[src/rtl/image_reader.sv]
// Streams one stored frame out of a synchronous-read pixel RAM as a raster-ordered valid/ready
// pixel stream with eol/eof flags. Define IMAGE_READER_ZERO_PAD_EN to wrap the image in a zero border.
module image_reader #(
   parameter int DATA_W = 8,
   parameter int IMG_W  = 32,
   parameter int IMG_H  = 32,
   parameter int ADDR_W = 10
) (
   input  logic              clk,
   input  logic              rst,
   input  logic              start,
   output logic              busy,
   output logic              done,
   output logic              mem_en,
   output logic [ADDR_W-1:0] mem_addr,
   input  logic [DATA_W-1:0] mem_rdata,
   output logic [DATA_W-1:0] out_data,
   output logic              out_valid,
   input  logic              out_ready,
   output logic              out_eol,
   output logic              out_eof
);

`ifdef IMAGE_READER_ZERO_PAD_EN
   localparam int PW = IMG_W + 2;
   localparam int PH = IMG_H + 2;
`else
   localparam int PW = IMG_W;
   localparam int PH = IMG_H;
`endif
   localparam int CW = $clog2(PW);
   localparam int RW = $clog2(PH);
   localparam int WW = DATA_W + 2;

   typedef enum logic [1:0] {
      S_IDLE  = 2'd0,
      S_RUN   = 2'd1,
      S_DRAIN = 2'd2,
      S_DONE  = 2'd3
   } state_t;

   state_t            state_q, state_d;
   logic [CW-1:0]     col_q, col_d;
   logic [RW-1:0]     row_q, row_d;
   logic [ADDR_W-1:0] addr_q, addr_d;
   logic              pend_q, pend_d;
   logic              pend_eol_q, pend_eol_d;
   logic              pend_eof_q, pend_eof_d;
   logic              h0_v_q, h0_v_d, h1_v_q, h1_v_d;
   logic [WW-1:0]     h0_q, h0_d, h1_q, h1_d;
`ifdef IMAGE_READER_ZERO_PAD_EN
   logic              pend_zero_q, pend_zero_d;
`endif

   logic          last_col, last_row, interior, issue, hs, head_v;
   logic [1:0]    tokens;
   logic [WW-1:0] rd_word, head;

   // Position decode, returning-read word and read-issue credit
   always_comb begin
      last_col = (col_q == CW'(PW - 1));
      last_row = (row_q == RW'(PH - 1));
`ifdef IMAGE_READER_ZERO_PAD_EN
      interior = (row_q != {RW{1'b0}}) && !last_row && (col_q != {CW{1'b0}}) && !last_col;
      rd_word  = {pend_eof_q, pend_eol_q, (pend_zero_q ? {DATA_W{1'b0}} : mem_rdata)};
`else
      interior = 1'b1;
      rd_word  = {pend_eof_q, pend_eol_q, mem_rdata};
`endif
      head_v = h0_v_q | pend_q;
      if (h0_v_q) begin
         head = h0_q;
      end else if (pend_q) begin
         head = rd_word;
      end else begin
         head = {WW{1'b0}};
      end
      hs     = head_v & out_ready;
      // Outstanding read plus held pixels, less the one leaving this cycle, must stay below two
      tokens = {1'b0, pend_q} + {1'b0, h0_v_q} + {1'b0, h1_v_q};
      issue  = (state_q == S_RUN) && (tokens < (2'd2 + {1'b0, hs}));
   end

   // State register
   always_ff @(posedge clk) begin
      if (rst) begin
         state_q <= S_IDLE;
      end else begin
         state_q <= state_d;
      end
   end

   // Next-state logic
   always_comb begin
      state_d = state_q;
      case (state_q)
         S_IDLE: begin
            if (start) state_d = S_RUN;
            else       state_d = S_IDLE;
         end
         S_RUN: begin
            if (issue && last_col && last_row) state_d = S_DRAIN;
            else                               state_d = S_RUN;
         end
         S_DRAIN: begin
            if (hs && head[WW-1]) state_d = S_DONE;
            else                  state_d = S_DRAIN;
         end
         S_DONE:  state_d = S_IDLE;
         default: state_d = S_IDLE;
      endcase
   end

   // Output decode
   always_comb begin
      busy      = (state_q != S_IDLE);
      done      = (state_q == S_DONE);
      mem_en    = issue & interior;
      mem_addr  = addr_q;
      out_valid = head_v;
      out_data  = head[DATA_W-1:0];
      out_eol   = head[DATA_W];
      out_eof   = head[DATA_W+1];
   end

   // Raster counters and linear read address
   always_comb begin
      col_d      = col_q;
      row_d      = row_q;
      addr_d     = addr_q;
      pend_d     = issue;
      pend_eol_d = issue & last_col;
      pend_eof_d = issue & last_col & last_row;
`ifdef IMAGE_READER_ZERO_PAD_EN
      pend_zero_d = issue & ~interior;
`endif
      if (state_q == S_IDLE) begin
         col_d  = {CW{1'b0}};
         row_d  = {RW{1'b0}};
         addr_d = {ADDR_W{1'b0}};
      end else if (issue) begin
         if (last_col) begin
            col_d = {CW{1'b0}};
            if (last_row) row_d = {RW{1'b0}};
            else          row_d = row_q + RW'(1);
         end else begin
            col_d = col_q + CW'(1);
         end
         if (interior) addr_d = addr_q + ADDR_W'(1);
         else          addr_d = addr_q;
      end else begin
         addr_d = addr_q;
      end
   end

   // Output holding register (h0) and skid entry (h1) catching RAM data that cannot leave yet
   always_comb begin
      h0_v_d = h0_v_q;
      h0_d   = h0_q;
      h1_v_d = h1_v_q;
      h1_d   = h1_q;
      if (!h0_v_q) begin
         if (pend_q && !out_ready) begin
            h0_v_d = 1'b1;
            h0_d   = rd_word;
         end else begin
            h0_v_d = 1'b0;
         end
      end else if (!h1_v_q) begin
         if (out_ready) begin
            h0_v_d = pend_q;
            if (pend_q) h0_d = rd_word;
            else        h0_d = h0_q;
         end else if (pend_q) begin
            h1_v_d = 1'b1;
            h1_d   = rd_word;
         end else begin
            h1_v_d = 1'b0;
         end
      end else begin
         if (out_ready) begin
            h0_d   = h1_q;
            h1_v_d = 1'b0;
         end else begin
            h1_v_d = 1'b1;
         end
      end
   end

   // Datapath registers; reset discards any in-flight read
   always_ff @(posedge clk) begin
      if (rst) begin
         col_q      <= {CW{1'b0}};
         row_q      <= {RW{1'b0}};
         addr_q     <= {ADDR_W{1'b0}};
         pend_q     <= 1'b0;
         pend_eol_q <= 1'b0;
         pend_eof_q <= 1'b0;
         h0_v_q     <= 1'b0;
         h1_v_q     <= 1'b0;
         h0_q       <= {WW{1'b0}};
         h1_q       <= {WW{1'b0}};
`ifdef IMAGE_READER_ZERO_PAD_EN
         pend_zero_q <= 1'b0;
`endif
      end else begin
         col_q      <= col_d;
         row_q      <= row_d;
         addr_q     <= addr_d;
         pend_q     <= pend_d;
         pend_eol_q <= pend_eol_d;
         pend_eof_q <= pend_eof_d;
         h0_v_q     <= h0_v_d;
         h1_v_q     <= h1_v_d;
         h0_q       <= h0_d;
         h1_q       <= h1_d;
`ifdef IMAGE_READER_ZERO_PAD_EN
         pend_zero_q <= pend_zero_d;
`endif
      end
   end

endmodule

[config.mk]
export PLATFORM = ihp-sg13g2
export DESIGN_NAME = image_reader
export DESIGN_NICKNAME = d
export VERILOG_FILES = /design/src/rtl/image_reader.sv
export SDC_FILE = /design/constraint.sdc
export NUM_CORES = 1
export LEC_CHECK = 0
export ABC_CLOCK_PERIOD_IN_PS = 2090
export BUFFER_PORTS_ARGS = -buffer_cell sg13g2_buf_1
export CORE_MARGIN = 20
export CORE_UTILIZATION = 36
export DETAILED_ROUTE_END_ITERATION = 10
export GPL_TIMING_DRIVEN = 1
export HOLD_SLACK_MARGIN = 0.03
export PLACE_DENSITY = 0.63
export SYNTH_ARGS = -nofsm -noshare
export SYNTH_HDL_FRONTEND = slang
export SYNTH_SLANG_ARGS = --single-unit
[constraint.sdc]
create_clock -name clk -period 2.09 [get_ports clk]
set_input_delay 0.627 -clock clk [delete_from_list [all_inputs] [get_ports clk]]
set_output_delay 0.627 -clock clk [all_outputs]
set_load 0.02 [all_outputs]
==> impl_metrics.py, run 1 <==
metrics = {
    "status": {
        "outcome": "finished clean",
    },
    "final_layout": {
        "synthToLayoutAreaGrowth_pct": 15.6,
        "nets": 412,
        "antenna_cells": 0,
        "postLayoutCoreUtil_pct": 43.3,
        "drive_above_1_share_pct": 5.01,
        "fillers": 809,
    },
    "floorplanning": {
        "io_pins": 36,
        "placementRows": 29,
        "die-area_um2": 23500,
        "die_w_um": 153,
        "die_y_um": 153,
        "taps": 0,
        "initial_core_util_pct": 37.5,
        "core_area_um2": 12400,
    },
    "clock_network": {
        "cts_tree": "done",
        "cts_sinks": 47,
        "cts_max_path_buffers": 2,
        "cts_made_buffers": 9,
        "clock-root-buffer": "buf_4",
        "cts_hold_buf": 0,
        "clkTransAtPathRegs_ns": 0.05,
        "clock_latency_ns": 0.23,
        "htreeDepth": 3,
        "cts_setup_buffers": 0,
        "post_cts_resized": 0,
    },
    "timing": {
        "fanout_violations": 0,
        "fin_setup_tns_ns": 0,
        "setup_viol": 0,
        "post-route-period-util_pct": 88.0,
        "tightest_slew_ns": 0.378,
        "max_freq_mhz": 544,
        "hold_viol": 0,
        "rsz0062_at_grt": "no",
        "finClkSkew_ns": 0.00574,
        "max_slew_margin_pct": 84.9,
        "post-route-min-period_ns": 1.84,
        "report.final.slew_viol_count": 0,
    },
    "worst_setup_path": {
        "r2r-start": "h1_v_q",
        "crit_top_cell": "buf_1",
        "critPathMaxFanout": 8,
        "cp.required_ns": 1.46,
        "slowest_delay_ns": 0.14,
        "reg2reg_slack_ns": 0.62,
        "critPathLaunchType": "input port",
        "reg2reg_depth": 7,
        "arrival_ns": 1.21,
        "reg2reg_to": "col_q[3]",
        "path_cells": "buf_1 -> nor2b_2 -> o21ai_1 -> nor2_2 -> buf_1",
        "end_kind": "primary output",
        "crit_type": "input port to primary output",
        "cp_slowest_cell": "nor2b_2",
    },
    "min_path": {
        "min-delay-start": "h1_q[5]",
        "hold_class": "register to register",
        "hold_end": "h1_q[5]",
        "hold_depth": 2,
    },
    "detailed_routing": {
        "wl_per_cell_um": 20.5,
        "wl_metal4_um": 101,
        "metal2Wirelength_um": 4720,
        "drt-initial-drc-count": 71,
        "drtAntennaViolNets": 0,
        "dr_total_vias": 2129,
        "vias_per_cell": 5.34,
        "drc": 0,
        "metal3_length_um": 3350,
        "drtPass1Iterations": 4,
        "routed_wirelength_um": 8170,
    },
    "place": {
        "dp_hpwl_um": 6440,
        "portBuffers": 35,
        "routabilityCongestion": 0.492,
    },
    "synth": {
        "yosysMostFrequentCell": "nand2_1",
        "synth_area_leaders": "dfrbpq_1, nand2_1, a21oi_1, nor2_1, xnor2_1",
        "synth.avg_cell_area_um2": 15.4,
        "seq_area_frac_synth_pct": 49.7,
        "ys_top_cells_by_count": "nand2_1, dfrbpq_1, a21oi_1, nor2_1",
        "synthFlopType": "dfrbpq_1",
        "synth_top_area_share_pct": 49.7,
        "syn_inst": 300,
        "netlist_area_um2": 4630,
        "yosysWarnings": 1,
        "synth.distinct_cells": 34,
        "ys_ff_latch": 47,
        "synth_top_area_cell": "dfrbpq_1",
    },
    "global_route": {
        "antenna_found_initial": 0,
        "grt_overflow": 0,
        "grt_pass1_wl_um": 13600,
        "grt_start_max_net_pins": 9,
        "gr-usage-all-layers_pct": 4.99,
        "grt_pass1_vias": 2260,
    },
    "power_and_ir_drop": {
        "ir_drop_mv": 10.7,
        "p_per_area_nw_per_um2": 316,
        "p_leak_nw": 442,
    },
    "run": {
        "cap_violations": 0,
    },
}
-- state kept, by name, summed over array words and instances (netlist names) --
| register | flops |
|---|---|
| state_q | 2 |
| pend_eof_q | 1 |
| mem_addr | 10 |
| row_q | 5 |
| pend_q | 1 |
| h1_v_q | 1 |
| h1_q | 10 |
| pend_eol_q | 1 |
| h0_q | 10 |
| col_q | 5 |
| h0_v_q | 1 |
-- how the worst max path moves through the flow --
stage	startpoint	slack (ns)	end
after CTS	out_ready	0.24	mem_en
after floorplan	out_ready	0.41	mem_en
after detailed placement	out_ready	0.24	mem_en
final	out_ready	0.25	mem_en
after global routing	out_ready	0.17	mem_en
after global placement	out_ready	0.25	mem_en
-- per-layer routing --
metal	part of all wire [%]	vias to the layer above	GRT usage [%]
Metal3	41	20	7.50
Metal2	58	926	13.1
Metal1	-	1183	-
Metal4	1.2	0	0
Metal5	0	-	0
-- cell usage in the layout (no fill, tap or decap), types with 4 or more instances in the layout --
cell type / Yosys / routed
buf_4: 2 / 9
and2_1: 5 / 5
buf_1: 12 / 59
nand3_1: 8 / 8
a21oi_1: 36 / 36
o21ai_1: 15 / 15
dfrbpq_1: 47 / 47
tiehi: 1 / 47
nor2_1: 32 / 32
nor3_1: 9 / 9
nand3b_1: 5 / 5
and3_1: 4 / 4
xnor2_1: 15 / 15
inv_1: 8 / 9
nand2_1: 66 / 66
or2_1: 4 / 4
-- kinds of logic (layout without fill, tap and decap cells) --
group	Yosys count	after routing	synth area share, %
compound gates	55	55	11.0
mux	1	1	0.392
simple gates	156	156	29.1
xor+xnor	15	15	4.70
buf+inv	25	78	4.97
other cells	1	47	0.157
flops	47	47	49.7
-- per-stage QoR --
stage | setup WS, ns | power [mW] | instance area (µm²) | cells | hold WS, ns
3_3_place_gp | 0.254 | 1.35 | 5220 | 389 | 0.286
6_report | 0.251 | 1.69 | 5350 | 399 | 0.301
5_1_grt | 0.168 | 1.75 | 5350 | 399 | 0.317
4_1_cts | 0.236 | 1.71 | 5350 | 399 | 0.304
3_5_place_dp | 0.245 | 1.36 | 5220 | 389 | 0.292
2_1_floorplan | 0.407 | 1.33 | 4970 | 346 | 0.278
-- power by group --
part	switching, mW	total [mW]	internal (mW)
registers	0.00779	1.24	1.23
clock network	0.194	0.354	0.160
logic	0.0705	0.103	0.0328
total	0.272	1.69	1.42
-- layout make-up --
cell class                      count  area, µm²  area share (%)
Inverter                            8       43.5           0.814
Timing Repair Buffer               60        437            8.17
Sequential cell                    47       2300            43.0
Clock buffer                        9        131            2.44
Multi-Input combinational cell    227       2090            39.1
Tie cell                           47        341            6.37
Clock inverter                      1       5.44           0.102
-- critical path: cells and delay by family --
family	cells	cell delay (ns)
buffers and inverters	2	0.25
AND/OR/NAND/NOR	2	0.22
AO/OA/AOI/OAI	1	0.11
(Power assumes the default switching activity.)
==> run 2, diff against run 1 <==
--- a/config.mk
+++ b/config.mk
@@ -5,14 +5,15 @@
 export SDC_FILE = /design/constraint.sdc
 export NUM_CORES = 1
 export LEC_CHECK = 0
-export ABC_CLOCK_PERIOD_IN_PS = 2090
+export ABC_AREA = 1
+export ABC_CLOCK_PERIOD_IN_PS = 1600
 export BUFFER_PORTS_ARGS = -buffer_cell sg13g2_buf_1
 export CORE_MARGIN = 20
 export CORE_UTILIZATION = 36
 export DETAILED_ROUTE_END_ITERATION = 10
 export GPL_TIMING_DRIVEN = 1
 export HOLD_SLACK_MARGIN = 0.03
-export PLACE_DENSITY = 0.63
+export PLACE_DENSITY = 0.65
 export SYNTH_ARGS = -nofsm -noshare
 export SYNTH_HDL_FRONTEND = slang
 export SYNTH_SLANG_ARGS = --single-unit
==> constraint.sdc (replaced) <==
create_clock -name clk -period 1.6 [get_ports clk]
set_input_delay 0.48 -clock clk [delete_from_list [all_inputs] [get_ports clk]]
set_output_delay 0.48 -clock clk [all_outputs]
set_load 0.02 [all_outputs]
==> run 2 against run 1 <==
- sequential power is 31% higher
- global-route usage is 0.30 points lower
- core utilization is 0.57 points higher
- clock power is 28% higher
- cell area is 6.3% lower
- count of clock-buffer cells in the layout stayed put
- combinational power is 32% higher
- via count is 10% lower
- synthesized cell count is 5.7% lower
- wire length is 14% lower
==> impl_metrics.py, run 2 <==
metrics = {
    "status": {
        "outcome": "finished clean",
    },
    "clock_network": {
        "htreeDepth": 3,
        "clock-root-buffer": "buf_4",
        "cts_tree": "done",
        "cts_sinks": 47,
        "cts_made_buffers": 9,
        "clkTransAtPathRegs_ns": 0.04,
        "clock_latency_ns": 0.23,
        "cts_setup_buffers": 0,
        "cts_max_path_buffers": 2,
    },
    "timing": {
        "whs_ns": 0.295,
        "tightest_slew_ns": 0.328,
        "rsz0062_at_grt": "no",
        "report.final.slew_viol_count": 0,
        "post-route-min-period_ns": 1.50,
        "post-route-period-util_pct": 93.7,
        "max_freq_mhz": 667,
        "finClkSkew_ns": 0.00341,
        "setup_viol": 0,
        "fin_setup_tns_ns": 0,
        "max_slew_margin_pct": 86.9,
        "hold_viol": 0,
        "fanout_violations": 0,
    },
    "power_and_ir_drop": {
        "p_leak_nw": 411,
        "p_per_area_nw_per_um2": 442,
        "p_total_mw": 2.21,
        "ir_drop_mv": 4.81,
    },
    "final_layout": {
        "nets": 393,
        "multi_input_area_um2": 1600,
        "layout.cells.non_filler": 380,
        "postLayoutCoreUtil_pct": 43.9,
        "final_common_cell": "buf_1",
        "antenna_cells": 0,
        "synthToLayoutAreaGrowth_pct": 18.0,
        "drive_above_1_share_pct": 6.84,
        "register_area_um2": 2300,
        "final_cell_mix": "buf_1, dfrbpq_1, tiehi",
        "fillers": 721,
    },
    "run": {
        "cap_violations": 0,
    },
    "place": {
        "routabilityCongestion": 0.487,
        "portBuffers": 35,
        "dp_hpwl_um": 5660,
        "dp.cells": 370,
    },
    "synth": {
        "yosysWarnings": 1,
        "yosysMostFrequentCell": "dfrbpq_1",
        "ys_top_cells_by_count": "dfrbpq_1, nor2_1, inv_1, a21oi_1, o21ai_1",
        "synth.distinct_cells": 27,
        "synth_top_area_cell": "dfrbpq_1",
        "ys_ff_latch": 47,
        "seq_area_frac_synth_pct": 54.2,
        "syn_inst": 283,
        "netlist_area_um2": 4250,
        "synth_top_area_share_pct": 54.2,
        "synthFlopType": "dfrbpq_1",
        "synth.avg_cell_area_um2": 15.0,
        "synth_area_leaders": "dfrbpq_1, a21oi_1, o21ai_1, nor2_1, inv_1",
    },
    "detailed_routing": {
        "wl_per_cell_um": 18.5,
        "routed_wirelength_um": 7030,
        "drc": 0,
        "drt-initial-drc-count": 104,
        "vias_per_cell": 5.03,
        "drtAntennaViolNets": 0,
        "dr_total_vias": 1910,
        "drtPass1Iterations": 4,
    },
    "floorplanning": {
        "core_area_um2": 11400,
        "die_w_um": 149,
        "io_pins": 36,
        "die_y_um": 149,
        "placementRows": 28,
        "initial_core_util_pct": 37.2,
        "die-area_um2": 22100,
        "taps": 0,
    },
    "worst_setup_path": {
        "arrival_ns": 1.02,
        "crit_family": "buffers and inverters",
        "critPathLaunchType": "register",
        "cp.required_ns": 1.12,
        "critPathMaxFanout": 7,
        "slowest_delay_ns": 0.28,
        "end_kind": "primary output",
        "crit_type": "register to primary output",
        "path_cells": "buf_2 -> nand3_1 -> o21ai_1 -> buf_1",
        "reg2reg_slack_ns": 0.35,
        "critical_path_buf_inv_count": 2,
        "cp_slowest_cell": "dfrbpq_1",
    },
    "min_path": {
        "hold_class": "register to register",
    },
    "global_route": {
        "grt_overflow": 0,
        "grt_pass1_wl_um": 11700,
        "antenna_found_initial": 0,
        "gr-usage-all-layers_pct": 4.69,
        "grt_start_max_net_pins": 9,
        "grt_pass1_vias": 1988,
    },
}
[run 2: cells by family (layout without fill, tap and decap cells)]
family	after synthesis	after routing	share of synthesized area [%]
and+or+nand+nor	108	108	21.7
buffers and inverters	54	105	7.90
xor gates and xnor gates	2	2	0.683
DFF	47	47	54.2
other	1	47	0.171
AOI/OAI and AO/OA	71	71	15.4
[run 2: final timing paths]
kind,startpoint,to,cells after the start
worst min register to register,h1_q[8],h1_q[8],2
worst max register to register,pend_q,col_q[2],10
worst max-delay path,pend_q,out_eof,4
worst min-delay path,h1_q[8],h1_q[8],2
[run 2: area by class of cell]
type                       instances  share of cell area, %
tie                               47                   6.80
sequential                        47                   45.9
inverter                          41                   4.63
multi-input combinational        181                   32.0
clock buffer                       9                   2.61
timing repair buffer              54                   7.96
clock inverter                     1                  0.109
[run 2: worst min-delay path: stages (launching register included)]
cell and delay [ns]:
dfrbpq_1 0.17, inv_1 0.04, a21oi_1 0.05
[run 2: metrics by stage]
step	setup WS (ns)	area [µm²]
after floorplan	0.253	4580
after global placement	0.100	4870
after detailed placement	0.0584	4870
after CTS	0.0196	5010
after global routing	0.00338	5010
final	0.101	5010
[run 2: metal layers]
| metal | GRT usage (%) | up-vias | wire, µm |
|---|---|---|---|
| Metal5 | 0 | - | 0 |
| Metal1 | - | 1102 | - |
| Metal4 | 0 | 0 | 44 |
| Metal2 | 12.7 | 795 | 4190 |
| Metal3 | 6.78 | 13 | 2800 |
[run 2: what timing repair did]
item,4_1_cts,5_1_grt
gates resized for setup,0,2
hold buffers,0,0
setup endpoints to repair,0,4
[run 2: power by group]
group | total (mW) | switching (mW) | internal (mW)
Clock | 0.452 | 0.243 | 0.209
Combinational | 0.136 | 0.0947 | 0.0415
Sequential | 1.63 | 0.0117 | 1.61
Total | 2.21 | 0.350 | 1.86
